===== src/rtl/fetch_unit.sv =====
// Instruction fetch stage: owns the PC, reads a combinational instruction memory and
// buffers {pc, inst} pairs in a small FIFO presented to decode via valid/ready.
module fetch_unit #(
    parameter logic [31:0] RESET_PC = 32'h0000_0000,
    parameter int unsigned DEPTH    = 2,
    parameter int unsigned PTR_W    = 1
) (
    input  logic        clk,
    input  logic        rst,
    output logic [31:0] o_imem_addr,
    input  logic [31:0] i_imem_inst,
    input  logic        i_redirect_valid,
    input  logic [31:0] i_redirect_pc,
    output logic        o_dec_valid,
    input  logic        i_dec_ready,
    output logic [31:0] o_dec_inst,
    output logic [31:0] o_dec_pc,
    output logic [31:0] o_fetch_count
);

    localparam logic [PTR_W:0]   CntFull = (PTR_W + 1)'(DEPTH);
    localparam logic [PTR_W:0]   CntOne  = 1;
    localparam logic [PTR_W-1:0] PtrOne  = 1;

    logic [31:0]      r_pc;
    logic [PTR_W:0]   r_cnt;
    logic [PTR_W-1:0] r_rd_ptr;
    logic [PTR_W-1:0] r_wr_ptr;
    logic [31:0]      r_fetch_count;
    logic [31:0]      r_fifo_inst [DEPTH];
    logic [31:0]      r_fifo_pc   [DEPTH];

    logic w_pop;
    logic w_full;
    logic w_push;

    always_comb begin
        o_dec_valid = (r_cnt != '0);
        w_pop       = o_dec_valid & i_dec_ready;
        w_full      = (r_cnt == CntFull);
        w_push      = rst & ~i_redirect_valid & (~w_full | w_pop);
    end

    always_ff @(posedge clk) begin
        if (!rst) begin
            r_pc          <= RESET_PC;
            r_cnt         <= '0;
            r_rd_ptr      <= '0;
            r_wr_ptr      <= '0;
            r_fetch_count <= '0;
        end else if (i_redirect_valid) begin
            // Flush wins over any concurrent pop; the popped entry is simply dropped.
            r_pc     <= {i_redirect_pc[31:2], 2'b00};
            r_cnt    <= '0;
            r_rd_ptr <= '0;
            r_wr_ptr <= '0;
        end else begin
            if (w_push) begin
                r_wr_ptr      <= r_wr_ptr + PtrOne;
                r_pc          <= r_pc + 32'd4;
                r_fetch_count <= r_fetch_count + 32'd1;
            end
            if (w_pop) begin
                r_rd_ptr <= r_rd_ptr + PtrOne;
            end
            if (w_push && !w_pop) begin
                r_cnt <= r_cnt + CntOne;
            end else if (!w_push && w_pop) begin
                r_cnt <= r_cnt - CntOne;
            end
        end
    end

    // Storage carries no reset; occupancy alone decides what is valid.
    always_ff @(posedge clk) begin
        if (w_push) begin
            r_fifo_inst[r_wr_ptr] <= i_imem_inst;
            r_fifo_pc[r_wr_ptr]   <= r_pc;
        end
    end

    always_comb begin
        o_imem_addr   = {2'b00, r_pc[31:2]};
        o_dec_inst    = r_fifo_inst[r_rd_ptr];
        o_dec_pc      = r_fifo_pc[r_rd_ptr];
        o_fetch_count = r_fetch_count;
    end

endmodule

===== config.mk =====
export PLATFORM = ihp-sg13g2
export DESIGN_NAME = fetch_unit
export DESIGN_NICKNAME = d
export VERILOG_FILES = /design/src/rtl/fetch_unit.sv
export SDC_FILE = /design/constraint.sdc
export NUM_CORES = 1
export LEC_CHECK = 0
export BUFFER_PORTS_ARGS = -buffer_cell sg13g2_buf_4
export CORE_ASPECT_RATIO = 1.1
export CORE_MARGIN = 22
export CORE_UTILIZATION = 45
export CTS_CLUSTER_DIAMETER = 60
export DETAILED_ROUTE_END_ITERATION = 8
export GPL_ROUTABILITY_DRIVEN = 0
export PLACE_DENSITY = 0.7
export SYNTH_ARGS = -nofsm -noshare
export SYNTH_HDL_FRONTEND = slang
export SYNTH_SLANG_ARGS = --single-unit

===== constraint.sdc =====
create_clock -name clk -period 1.2 [get_ports clk]
set_input_delay 0.18 -clock clk [delete_from_list [all_inputs] [get_ports clk]]
set_output_delay 0.18 -clock clk [all_outputs]
set_load 0.05 [all_outputs]

===== ihp-sg13g2_excerpts/config.mk =====
# Excerpt of ihp-sg13g2/config.mk
# A value set with ?= is a default, which the design's own settings replace.
export DONT_USE_CELLS += \
sg13g2_lgcp_1 \
sg13g2_sighold \
sg13g2_slgcp_1 \
sg13g2_dfrbp_2
export IO_PLACER_V ?= Metal2
export IO_PLACER_H ?= Metal3
export CORE_MARGIN ?= 17.5
export PLACE_DENSITY ?= 0.65
export MIN_ROUTING_LAYER    ?= Metal2
export MAX_ROUTING_LAYER    ?= Metal5

===== ihp-sg13g2_excerpts/tech.lef =====
# Excerpt of ihp-sg13g2/lef/sg13g2_tech.lef
LAYER Metal1
  TYPE ROUTING ;
  DIRECTION HORIZONTAL ;
  PITCH 0.42 ;
  WIDTH 0.16 ;
END Metal1
LAYER Metal2
  TYPE ROUTING ;
  DIRECTION VERTICAL ;
  PITCH 0.48 ;
  WIDTH 0.20 ;
END Metal2
LAYER Metal3
  TYPE ROUTING ;
  DIRECTION HORIZONTAL ;
  PITCH 0.42 ;
  WIDTH 0.20 ;
END Metal3
LAYER Metal4
  TYPE ROUTING ;
  DIRECTION VERTICAL ;
  PITCH 0.48 ;
  WIDTH 0.20 ;
END Metal4
LAYER Metal5
  TYPE ROUTING ;
  DIRECTION HORIZONTAL ;
  PITCH 0.42 ;
  WIDTH 0.20 ;
END Metal5
# Excerpt of ihp-sg13g2/lef/sg13g2_stdcell.lef
SITE CoreSite
  CLASS CORE ;
  SIZE 0.48 BY 3.78 ;
END CoreSite

===== ihp-sg13g2_excerpts/setRC.tcl =====
# Excerpt of ihp-sg13g2/setRC.tcl
# Resistance in kohm and capacitance in pF, per um of wire. Final timing uses extracted values instead.
set_layer_rc -layer Metal2 -resistance 2.53519E-03 -capacitance 1.69121E-04
set_layer_rc -layer Metal3 -resistance 1.54329E-03 -capacitance 1.82832E-04
set_layer_rc -layer Metal4 -resistance 6.31424E-04 -capacitance 1.66454E-04
set_layer_rc -layer Metal5 -resistance 6.84051E-04 -capacitance 8.57431E-05
set_wire_rc -signal -resistance 2.07259E-03 -capacitance 1.73072E-04
set_wire_rc -clock -resistance 2.48603E-03 -capacitance 1.44812E-04

===== ihp-sg13g2_excerpts/cells.lib =====
/* An excerpt, not the whole library; the values are those that the flow read. Cells: for some kinds
   of gate, the type with the most total area after synthesis (run 1). Some cells of the worst setup
   path after synthesis (run 1) are included. Delay tables are given for some arcs of that path, cut
   to the rows and columns near its slews and loads. Where several tables fit an arc's edges, the
   slowest sets its delay; tables that set no delay on this path are left out. Everything else is
   left out. */
/* ihp-sg13g2/lib/sg13g2_stdcell_typ_1p20V_25C.lib */
library (sg13g2_stdcell_typ_1p20V_25C) {
  delay_model : table_lookup;
  capacitive_load_unit (1,pf);
  leakage_power_unit : "1pW";
  time_unit : "1ns";
  voltage_unit : "1V";
  nom_temperature : 25;
  nom_voltage : 1.2;
  operating_conditions (sg13g2_stdcell_typ_1p20V_25C) {
    process : 1;
    temperature : 25;
    voltage : 1.2;
  }
  lu_table_template (TIMING_DELAY_7x7ds1) {
    variable_1 : input_net_transition;
    variable_2 : total_output_net_capacitance;
  }
  cell (sg13g2_a21oi_1) {
    area : 9.072;
    cell_leakage_power : 114.477;
    pin (Y) {
      direction : "output";
      function : "!((A1*A2)+B1)";
    }
    pin (A1) {
      direction : "input";
      capacitance : 0.00301392;
    }
    pin (A2) {
      direction : "input";
      capacitance : 0.00304949;
    }
    pin (B1) {
      direction : "input";
      capacitance : 0.00287829;
    }
  }
  cell (sg13g2_buf_8) {
    area : 23.5872;
    pin (X) {
      direction : "output";
      function : "A";
      timing () {
        related_pin : "A";
        timing_sense : positive_unate;
        timing_type : combinational;
        cell_rise (TIMING_DELAY_7x7ds1) {
          index_1 ("0.0966, 0.174, 0.3294, 0.6408");
          index_2 ("0.001, 0.1872");
          values ( \
            "0.0936785, 0.167695", \
            "0.118276, 0.194256", \
            "0.153844, 0.234287", \
            "0.202884, 0.292883" \
          );
        }
      }
    }
    pin (A) {
      direction : "input";
      capacitance : 0.00856578;
    }
  }
  cell (sg13g2_dfrbpq_1) {
    area : 48.9888;
    cell_leakage_power : 510.516;
    pin (Q) {
      direction : "output";
      function : "IQ";
      timing () {
        related_pin : "CLK";
        timing_sense : non_unate;
        timing_type : rising_edge;
        cell_rise (TIMING_DELAY_7x7ds1) {
          index_1 ("0.0186, 0.0966, 0.174");
          index_2 ("0.039, 0.0648");
          values ( \
            "0.264872, 0.336742", \
            "0.303134, 0.374646", \
            "0.328671, 0.400172" \
          );
        }
      }
    }
    pin (CLK) {
      direction : "input";
      capacitance : 0.00276968;
    }
    pin (D) {
      direction : "input";
      capacitance : 0.00141962;
    }
    pin (RESET_B) {
      direction : "input";
      capacitance : 0.00508666;
    }
    ff (IQ,IQN) {
      clear : "RESET_B'";
      clocked_on : "CLK";
      next_state : "D";
    }
  }
  cell (sg13g2_mux2_1) {
    area : 18.144;
    cell_leakage_power : 246.339;
    pin (X) {
      direction : "output";
      function : "(!S*A0)+(S*A1)";
      timing () {
        related_pin : "S";
        timing_sense : negative_unate;
        timing_type : combinational;
        when : "(A0 * !A1)";
        cell_fall (TIMING_DELAY_7x7ds1) {
          index_1 ("0.0186, 0.0966, 0.174, 0.3294");
          index_2 ("0.001, 0.0234");
          values ( \
            "0.138607, 0.204684", \
            "0.171992, 0.237997", \
            "0.193266, 0.259153", \
            "0.223782, 0.289763" \
          );
        }
      }
    }
    pin (A0) {
      direction : "input";
      capacitance : 0.00278055;
    }
    pin (A1) {
      direction : "input";
      capacitance : 0.00288461;
    }
    pin (S) {
      direction : "input";
      capacitance : 0.00505031;
    }
  }
  cell (sg13g2_nand4_1) {
    area : 10.8864;
    pin (Y) {
      direction : "output";
      function : "!(A*B*C*D)";
      timing () {
        related_pin : "C";
        timing_sense : negative_unate;
        timing_type : combinational;
        cell_fall (TIMING_DELAY_7x7ds1) {
          index_1 ("0.0186, 0.0966, 0.174");
          index_2 ("0.001, 0.0234");
          values ( \
            "0.0791897, 0.257114", \
            "0.10484, 0.287102", \
            "0.122763, 0.31317" \
          );
        }
      }
    }
    pin (A) {
      direction : "input";
      capacitance : 0.00287103;
    }
    pin (B) {
      direction : "input";
      capacitance : 0.00301034;
    }
    pin (C) {
      direction : "input";
      capacitance : 0.00302907;
    }
    pin (D) {
      direction : "input";
      capacitance : 0.00299934;
    }
  }
  cell (sg13g2_nor2_1) {
    area : 7.2576;
    pin (Y) {
      direction : "output";
      function : "!(A+B)";
      timing () {
        related_pin : "A";
        timing_sense : negative_unate;
        timing_type : combinational;
        cell_rise (TIMING_DELAY_7x7ds1) {
          index_1 ("0.0186, 0.0966, 0.174");
          index_2 ("0.001, 0.0234");
          values ( \
            "0.0419479, 0.172917", \
            "0.0656106, 0.20404", \
            "0.078468, 0.231196" \
          );
        }
      }
    }
    pin (A) {
      direction : "input";
      capacitance : 0.00304068;
    }
    pin (B) {
      direction : "input";
      capacitance : 0.00291906;
    }
  }
  cell (sg13g2_o21ai_1) {
    area : 9.072;
    cell_leakage_power : 126.64;
    pin (Y) {
      direction : "output";
      function : "!((A1+A2)*B1)";
    }
    pin (A1) {
      direction : "input";
      capacitance : 0.00337155;
    }
    pin (A2) {
      direction : "input";
      capacitance : 0.0033406;
    }
    pin (B1) {
      direction : "input";
      capacitance : 0.00320963;
    }
  }
  cell (sg13g2_or4_1) {
    area : 14.5152;
    pin (X) {
      direction : "output";
      function : "(A+B+C+D)";
      timing () {
        related_pin : "A";
        timing_sense : positive_unate;
        timing_type : combinational;
        cell_fall (TIMING_DELAY_7x7ds1) {
          index_1 ("0.0966, 0.174, 0.3294");
          index_2 ("0.001, 0.0234, 0.039");
          values ( \
            "0.21251, 0.299456, 0.341238", \
            "0.231399, 0.318971, 0.360401", \
            "0.259576, 0.349301, 0.391453" \
          );
        }
      }
    }
    pin (A) {
      direction : "input";
      capacitance : 0.00258785;
    }
    pin (B) {
      direction : "input";
      capacitance : 0.00249715;
    }
    pin (C) {
      direction : "input";
      capacitance : 0.00246439;
    }
    pin (D) {
      direction : "input";
      capacitance : 0.00238229;
    }
  }
  cell (sg13g2_xnor2_1) {
    area : 14.5152;
    cell_leakage_power : 194.767;
    pin (Y) {
      direction : "output";
      function : "!(A^B)";
    }
    pin (A) {
      direction : "input";
      capacitance : 0.00562179;
    }
    pin (B) {
      direction : "input";
      capacitance : 0.00508831;
    }
  }
}

# Word level (Yosys, flattened, before mapping)

Memory sizes are Yosys's and may differ from the RTL's. A register that Yosys moved wholly into a read port is not among the register bits.
Cells that the tools add are included.

Register bits: 68
ROM bits: 0
Memories: 2
Logic and storage cells: 41
Bits of input ports: 68
Bits in latches: 0
RAM bits: 128
Output and inout port bits: 129

$add $sub $neg: 6
Bitwise operators: 7
Equal/unequal tests: 1
Magnitude comparators: 0
Shift-type cells: 0
Mux-type cells: 10
Multipliers: 0
Divide/modulo/power cells: 0
Reductions and logical operators: 9

Memories:

| memory      | words | bits a word | rd ports | clocked after memory_dff | wr ports | line | text |
|---|---|---|---|---|---|---|---|
| r_fifo_inst | 2     | 32          | 1        | 1                        | 1        | 30   | `logic [31:0] r_fifo_inst [DEPTH];` |
| r_fifo_pc   | 2     | 32          | 1        | 1                        | 1        | 31   | `logic [31:0] r_fifo_pc [DEPTH];` |

Operators by type and width:

| cell                                                                | number |
|---|---|
| 32-bit 2-to-1 mux                                                   | 2 |
| 32-bit by 1-bit adder with 32-bit output (second input constant)    | 1 |
| 32-bit by 3-bit adder with 32-bit output (second input constant)    | 1 |
| 1-bit 2-to-1 mux                                                    | 6 |
| 2-bit nonzero test                                                  | 3 |
| 2-bit 2-to-1 mux                                                    | 2 |
| 1-bit AND                                                           | 3 |
| 1-bit inverter                                                      | 3 |
| 1-bit adder (second input constant)                                 | 2 |
| 2-bit by 1-bit adder with 2-bit output (second input constant)      | 1 |
| 2-bit == test (second input constant)                               | 1 |
| 1-bit logical AND                                                   | 2 |
| 1-bit logical NOT                                                   | 2 |
| 2-bit AND reduction                                                 | 1 |
| 2-bit OR reduction                                                  | 1 |
| 2-bit by 1-bit subtractor with 2-bit output (second input constant) | 1 |
| 1-bit bitwise OR                                                    | 1 |

# Logic depth before layout (Yosys ltp)

Gate-level depths: netlist (run 1).

Depth after elaboration: 8
Mapped depth: 9
Gate-level depth less buffers: 5

# Least setup slack after synthesis (run 1)

Ideal clock, no wire load.

Kind: reg2reg
From: register r_pc[12]
To: register r_pc[19]
Data required time: 1.079 ns
Stages on the path, launching flop included: 7
Setup slack: -0.191 ns
Clock period less this slack: 1.391 ns
Setup time: 0.121 ns
Buffers on the path: 1
Arrival: 1.270 ns
Cells stage by stage: dfrbpq_1 buf_8 nand4_1 or4_1 nor4_1 mux2_1 nor2_1

Longest elaborated chain between the ends: 3

Ends and longest elaborated chain:

| item                                     | line | text |
|---|---|---|
| start, declared                          | 25   | `logic [31:0] r_pc;` |
| start signal, assigned                   | 53   | `r_pc <= {i_redirect_pc[31:2], 2'b00};` |
| start signal, assigned                   | 60   | `r_pc <= r_pc + 32'd4;` |
| 32-bit by 3-bit adder with 32-bit output | 60   |  |
| 32-bit 2-to-1 mux                        | 58   | `if (w_push) begin` |
| 32-bit 2-to-1 mux                        | 51   | `end else if (i_redirect_valid) begin` |

Every way passes these cells. The select of a mux whose other input is x is not followed.
A chain may end at the register's enable or synchronous reset.

# Final worst setup path (run 1)

From: register r_pc[12]
To: register r_pc[18]

The elaborated chain is that of the path after synthesis.

# Use of the excerpt's cells after synthesis (run 1)

Instances and area:

| library cell                  | number | area (µm²) |
|---|---|---|
| dfrbpq_1                      | 191    | 9356.9 |
| mux2_1                        | 181    | 3284.1 |
| o21ai_1                       | 45     | 408.2 |
| a21oi_1                       | 44     | 399.2 |
| xnor2_1                       | 24     | 348.4 |
| nand4_1                       | 26     | 283.0 |
| nor2_1                        | 27     | 196.0 |
| buf_8                         | 4      | 94.3 |
| or4_1                         | 4      | 58.1 |
| types not in the excerpt (25) | 250    | 2382.2 |
| total                         | 796    | 16810.3 |

# Worst setup path after synthesis (run 1), arc by arc

Ideal clock, no wire load.

Kind: reg2reg
Clock arrival at the launching flip-flop: 0.0000 ns

Arcs:

| library cell | timing arc | transitions | slew at the input (ns) | fanout | output load (pF) | cell delay (ns) |
|---|---|---|---|---|---|---|
| dfrbpq_1     | CLK->Q     | rise->rise  | 0.0000                 | 2      | 0.0587           | 0.3107 |
| buf_8        | A->X       | rise->rise  | 0.2446                 | 7      | 0.0205           | 0.1426 |
| nand4_1      | C->Y       | rise->fall  | 0.0344                 | 3      | 0.0114           | 0.1675 |
| or4_1        | A->X       | fall->fall  | 0.1734                 | 3      | 0.0109           | 0.2699 |
| nor4_1       | D->Y       | fall->rise  | 0.0676                 | 1      | 0.0051           | 0.1360 |
| mux2_1       | S->X       | rise->fall  | 0.1528                 | 1      | 0.0031           | 0.1935 |
| nor2_1       | A->Y       | fall->rise  | 0.0362                 | 1      | 0.0014           | 0.0497 |

Arrival: 1.2700 ns
Data required time: 1.0787 ns
Setup slack: -0.1913 ns

==> results of run 1 <==
[per-stage QoR]
step | worst slack, ps | TNS (ps) | cell area (um2)
after detailed placement | -94.7 | -5560 | 22100
after CTS | -102 | -5010 | 25000
after global placement | -43.4 | -1840 | 22100
final | -115 | -3810 | 25800
after global routing | -199 | -14270 | 25800
after floorplan | -81.8 | -1130 | 18400
[Yosys cell counts]
| cell | number |
|---|---|
| buf_1 | 36 |
| or2_1 | 4 |
| tiehi | 1 |
| buf_2 | 26 |
| o21ai_1 | 45 |
| nand4_1 | 26 |
| or4_1 | 4 |
| buf_4 | 7 |
| nor4_2 | 2 |
| nor3_1 | 9 |
| nand2_1 | 39 |
| mux2_1 | 181 |
| dfrbpq_1 | 191 |
| tielo | 1 |
| a22oi_1 | 3 |
| nor2_1 | 27 |
| a21oi_1 | 44 |
| xor2_1 | 14 |
| buf_8 | 4 |
| and4_1 | 7 |
| nor3_2 | 3 |
| nand3_1 | 24 |
| inv_1 | 19 |
| nor2b_1 | 5 |
| a21o_1 | 3 |
| and3_1 | 4 |
| and2_1 | 10 |
| a21oi_2 | 1 |
| nand2b_1 | 2 |
| or3_1 | 10 |
| xnor2_1 | 24 |
| nand3b_1 | 4 |
| nor4_1 | 14 |
| a221oi_1 | 2 |
[final cells by class]
| type | instances | area (um2) | share of cell area, % |
|---|---|---|---|
| Clock buffer | 59 | 1580 | 6.12 |
| Clock inverter | 1 | 5.44 | 0.0211 |
| Inverter | 19 | 103 | 0.401 |
| Multi-Input combinational cell | 511 | 6860 | 26.6 |
| Sequential cell | 191 | 9420 | 36.6 |
| Tie cell | 195 | 1420 | 5.49 |
| Timing Repair Buffer | 437 | 6380 | 24.8 |
[worst max-delay path: cells and delay by family, from the launching register on]
family	cells	cell delay (ps)
buf+inv	3	350
simple gates	5	670
flops	1	190
[state kept, by name, indices dropped and copies added, names as in the netlist, named ones only]
name / cells
r_wr_ptr: 1
o_fetch_count: 32
r_fifo_pc: 60
r_pc: 30
r_rd_ptr: 1
r_cnt: 2
r_fifo_inst: 64
[metal layers]
| layer | vias to the layer above | part of all wire (%) |
|---|---|---|
| Metal2 | 3418 | 54 |
| Metal1 | 4000 | - |
| Metal4 | 0 | 1.5 |
| Metal5 | - | 0 |
| Metal3 | 102 | 44 |
[how the worst min path moves through the flow]
stage	endpoint	slack (ps)	cells after the start
finish	r_pc[26]$_SDFFE_PN0P_	50	3
global route	r_pc[12]$_SDFFE_PN0P_	3	3
CTS	r_pc[20]$_SDFFE_PN0P_	6	3
detailed placement	r_fifo_pc[1][28]$_DFFE_PP_	280	2
global placement	r_fifo_pc[1][8]$_DFFE_PP_	270	2
floorplan	r_fifo_pc[1][10]$_DFFE_PP_	260	2
[cell families after synthesis]
| group | count (synthesis) |
|---|---|
| and+or+nand+nor | 194 |
| DFF | 191 |
| muxes | 181 |
| AOI/OAI and AO/OA | 98 |
| buffers and inverters | 92 |
| xor gates and xnor gates | 38 |
| other | 2 |
[where the power goes]
group	total [mW]	switching, mW	internal, mW
Combinational	2.90	1.45	1.44
Sequential	9.98	0.288	9.70
Clock	6.08	2.02	4.05
Total	19.0	3.77	15.2
[repair_timing]
action / in CTS / in global routing
endpoints found under the hold margin: 82 / 6
gates resized for setup: 47 / 78
setup buffers: 10 / 30
hold buffers: 50 / 6
pin swaps: 16 / 59
endpoints found under the setup margin: 98 / 190
==> metrics, run 1 <==
outcome finished with violations; violated checks max-fanout violations, negative setup slack; Initial Util 45.6%; n_taps 0; Setup crit start kind register; Simple-Gate Fraction of Synth Area 11.2%; CORE AREA 36800 um2; GRT Util Overall 8.91%; slowest cell on the critical path or4_1; Die Span X 228 um; R2R Path Start r_pc[12]$_SDFFE_PN0P_; fin. max-slew vios 0; relative slew slack 90.7%; crit path DAT 1590 ps; global-route wire length before repair 57800 um; GR peak layer Metal2; post-synthesis compound-gate area fraction 5.48%; max-fanout violation count 1; area growth from synthesis to layout 53.2%; Required @ worst endpoint 1470 ps; n_diodes 0; setup ws final -115 ps; via count 7520; maximum vdd drop 14.2 mV; Metal3 Usage GRT 14.1%; Clock Skew 22.0 ps; reg-to-reg slack, setup -110 ps; # IOs 197; htree depth 5; endpoint class of the critical path register; Finished Layout Cells 1413; most frequent CP cell nor3_2; crit-path cells nand4_1, buf_2, or4_1, buf_4, nor3_2, buf_8, and4_1, nor3_2; Nets 1472; P_leak 953 nW; commonest non-fill, non-tap cell in the layout tiehi; drt first pass iters 5; Synth Cell Area 16800 um2; synthesis-stage register bit count 191; dominant cell type by area after synthesis dfrbpq_1; period utilization 110%; Post-DRT Antenna Nets 0; most frequent cells in the layout tiehi (191), buf_4 (189), mux2_1 (179); Tot Pwr 19.0 mW; worst reg-to-reg path cell count 8; beginning of the critical path r_pc[12]$_SDFFE_PN0P_; port bufs 190; CTS tree done; Min Hold Slack 48.1 ps; setup violators final 71; RSZ-0062 raised after global routing yes; post-synthesis instance total 796; minimum clock period 1310 ps; clk sinks 191; mux cell area share after synthesis 19.5%; xor and xnor area share after synthesis 3.28%; worst min-delay path class input pin to register; share of cells above drive strength 1 29.0%; CP Class register to register; CP max FO 5; sequential fraction of the synthesis area 55.7%; Synth warnings 1; Metal2 WL 20900 um; post-synth top area share 55.7%; average cell area after synthesis 21.1 um2; CP peak stage delay 260 ps; routed wire length 38400 um; Critical Path Sink r_pc[18]$_SDFFE_PN0P_; Metal4 Use GR 0.0387%; final core utilization 69.9%; Core Rows 53; gr ovfl total 0; Pwr per Cell Area 736 nW/um2; die area 56300 um2; fillers 1535; Placed Cells 1261; FMAX 0.761 GHz; DRT iter0 DRCs 363; Worst R2R End r_pc[18]$_SDFFE_PN0P_; hpwl dp 28500 um; DR vias/cell 5.32; largest family of logic cells by synthesized area multiplexers; max-cap violations 0; worst skew pair latency 390 ps; Clock Path Buffers 3; Metal4 WL post-DR 592 um; Worst-Margin Slew 233 ps; Worst Min Path Start i_redirect_pc[26]; initial antenna violation count 0; largest net degree at the start of global routing 17; CTS Buf Count 49; Metal3 wire len 16900 um; DRC viols 0; Die Y 247 um; DR WL/cell 27.2 um; Metal2 Track Usage GR 22.3%; final-report hold violation count 0; Unique masters post-synth 34; Clock Pin Slew Worst Setup and Hold Paths 30 ps; Root Driver buf_8; Area contributors post-synth dfrbpq_1 (56%), mux2_1 (20%), o21ai_1 (2.4%); number of global-route vias before repair 8098
Power figures use the tool's default switching activity.
==> run 2, diff against run 1 <==
Settings changed: ABC_CLOCK_PERIOD_IN_PS from default to 1200, CORE_UTILIZATION 45 to 30, PLACE_DENSITY 0.7 to 0.5, TNS_END_PERCENT from default to 5.
==> metrics, run 2 (synthesis gave the netlist of run 1 again) <==
crit-path cells buf_16, buf_1, buf_8, mux2_1, buf_8; Finished Layout Cells 1371 (-3.0%); die area 78800 um2 (+40%); WHS Path Cells 3 (unchanged); hpwl dp 30000 um (+5.1%); port bufs 190 (unchanged); RSZ-0062 raised after global routing yes; drt first pass iters 4 (-1); relative slew slack 91.6% (+0.86 points); Clock Path Buffers 3 (unchanged); global-route wire length before repair 57700 um (-0.29%); Required @ worst endpoint 1020 ps (-450 ps); DRT iter0 DRCs 239 (-34%); Worst R2R End o_fetch_count[31]$_SDFFE_PN0P_; Placed Cells 1263 (+0.16%); initial antenna violation count 0 (unchanged); n_taps 0 (unchanged); Multi-input gate area 6740 um2 (-1.8%); setup violators final 61 (-14%); worst skew pair latency 380 ps (about the same); Initial Util 30.3% (-15 points); CP Class register to output pin; Worst-Margin Slew 211 ps (-21.7 ps); clk sinks 191 (unchanged); DRC viols 0 (unchanged); final core utilization 45.2% (-25 points); share of cells above drive strength 1 25.6% (-3.4 points); CP peak stage delay 200 ps (-60 ps); Clock Skew 8.25 ps (-13.7 ps); minimum clock period 1300 ps (-17.9 ps); gr ovfl total 0 (unchanged); Core Rows 65 (+23%); most frequent cells in the layout tiehi (191), mux2_1 (181), buf_4 (181); DR vias/cell 5.21 (-2.0%); Setup crit start kind register; max reg flops 64 (unchanged); largest net degree at the start of global routing 17 (unchanged); Hold EP r_pc[31]$_SDFFE_PN0P_; maximum vdd drop 12.8 mV (-9.7%); Clock Pin Slew Worst Setup and Hold Paths 30 ps (about the same); max-fanout violation count 1 (unchanged); number of global-route vias before repair 7970 (-1.6%); worst reg-to-reg path cell count 6 (-2); most frequent CP cell buf_8; CTS tree done; outcome finished with violations; crit path DAT 1120 ps (-470 ps); Post-DRT Antenna Nets 0 (unchanged); reg-to-reg slack, setup 10 ps (+120 ps); Nets 1434 (-2.6%); endpoint class of the critical path output pin; via count 7147 (-5.0%); period utilization 108% (-1.5 points); violated checks max-fanout violations, negative setup slack; routed wire length 38100 um (-0.67%); final-report hold violation count 0 (unchanged); P_leak 2100 nW (+120%); slowest cell on the critical path dfrbpq_2; CORE AREA 55400 um2 (+50%); Pwr per Cell Area 754 nW/um2 (+2.5%); commonest non-fill, non-tap cell in the layout tiehi; worst min-delay path class input pin to register; n_diodes 0 (unchanged); CTS Buf Count 49 (unchanged); setup ws final -96.7 ps (+17.9 ps); htree depth 5 (unchanged); register area 9410 um2 (about the same); area growth from synthesis to layout 49.0%; fillers 3241 (+110%); CP max FO 8 (+3); Die Y 292 um (+18%); R2R Path Start o_fetch_count[13]$_SDFFE_PN0P_; Die Span X 270 um (+18%); DR WL/cell 27.8 um (+2.4%); Root Driver buf_8; Tot Pwr 18.9 mW (-0.35%); FMAX 0.771 GHz (+1.4%); GRT Util Overall 6.45% (-2.5 points); max-cap violations 0 (unchanged); Min Hold Slack 35.0 ps (-13.1 ps); Worst Min Path Start i_redirect_pc[31]; Largest Register r_fifo_inst; # IOs 197 (unchanged); worst slack, placed -58.3 ps (+36.4 ps); fin. max-slew vios 0 (unchanged)
run 2: changes by cell type in the layout (fill, tap and decap cells not counted), moves of 5 or more:
| cell | change |
|---|---|
| a21oi_1 | +6 |
| a21oi_2 | -6 |
| buf_2 | -17 |
| buf_4 | -8 |
| buf_8 | -6 |
| dfrbpq_1 | +5 |
| dfrbpq_2 | -5 |
| dlygate4sd3_1 | -9 |
run 2: where the power goes:
group | switching, mW | total (mW) | internal (mW)
sequential | 0.264 | 9.96 | 9.69
combinational | 1.43 | 2.87 | 1.44
clock | 2.05 | 6.07 | 4.02
run 2: timing repair:
| item | CTS | global route |
|---|---|---|
| pin swaps | 5 | 19 |
| gates resized for setup | 25 | 38 |
| hold buffers | 47 | 0 |
| setup buffers | 2 | 3 |
| hold endpoints to repair | 79 | 0 |
| setup endpoints to repair | 72 | 207 |
run 2: metrics by stage:
stage | TNS, ps | instance area, um2
after global routing | -10290 | 25100
after floorplan | -1540 | 18300
after global placement | -649 | 22200
after CTS | -8270 | 24800
final | -4030 | 25100
after detailed placement | -1200 | 22200
run 2: cell type report:
class / instances / area share (%)
timing repair buffer: 399 / 23.3
multi-input combinational: 511 / 26.9
sequential: 191 / 37.6
inverter: 19 / 0.413
tie: 195 / 5.65
clock inverter: 1 / 0.0217
clock buffer: 55 / 6.18
run 2: how the worst max path moves through the flow:
stage | from | to | slack, ps | depth (start not counted)
floorplan | o_fetch_count[17]$_SDFFE_PN0P_ | o_fetch_count[31]$_SDFFE_PN0P_ | -80 | 7
global placement | rst | r_pc[19]$_SDFFE_PN0P_ | -40 | 7
detailed placement | rst | r_pc[13]$_SDFFE_PN0P_ | -60 | 7
CTS | register | o_dec_pc[26] | -170 | 5
global route | register | o_dec_pc[20] | -190 | 5
finish | register | o_dec_pc[2] | -100 | 5
run 2: critical path, delay by kind of cell, from the launching register on:
family / cells / cell delay, ps
buffers and inverters: 4 / 360
multiplexers: 1 / 170
flip-flops: 1 / 200
run 2: layer usage:
layer   wire length (um)  up-vias  global-route usage [%]
Metal3             18100       44                    11.2
Metal4               172        2                       0
Metal2             19800     3166                    14.9
Metal1                 -     3935                       -
Metal5                12        -                       0
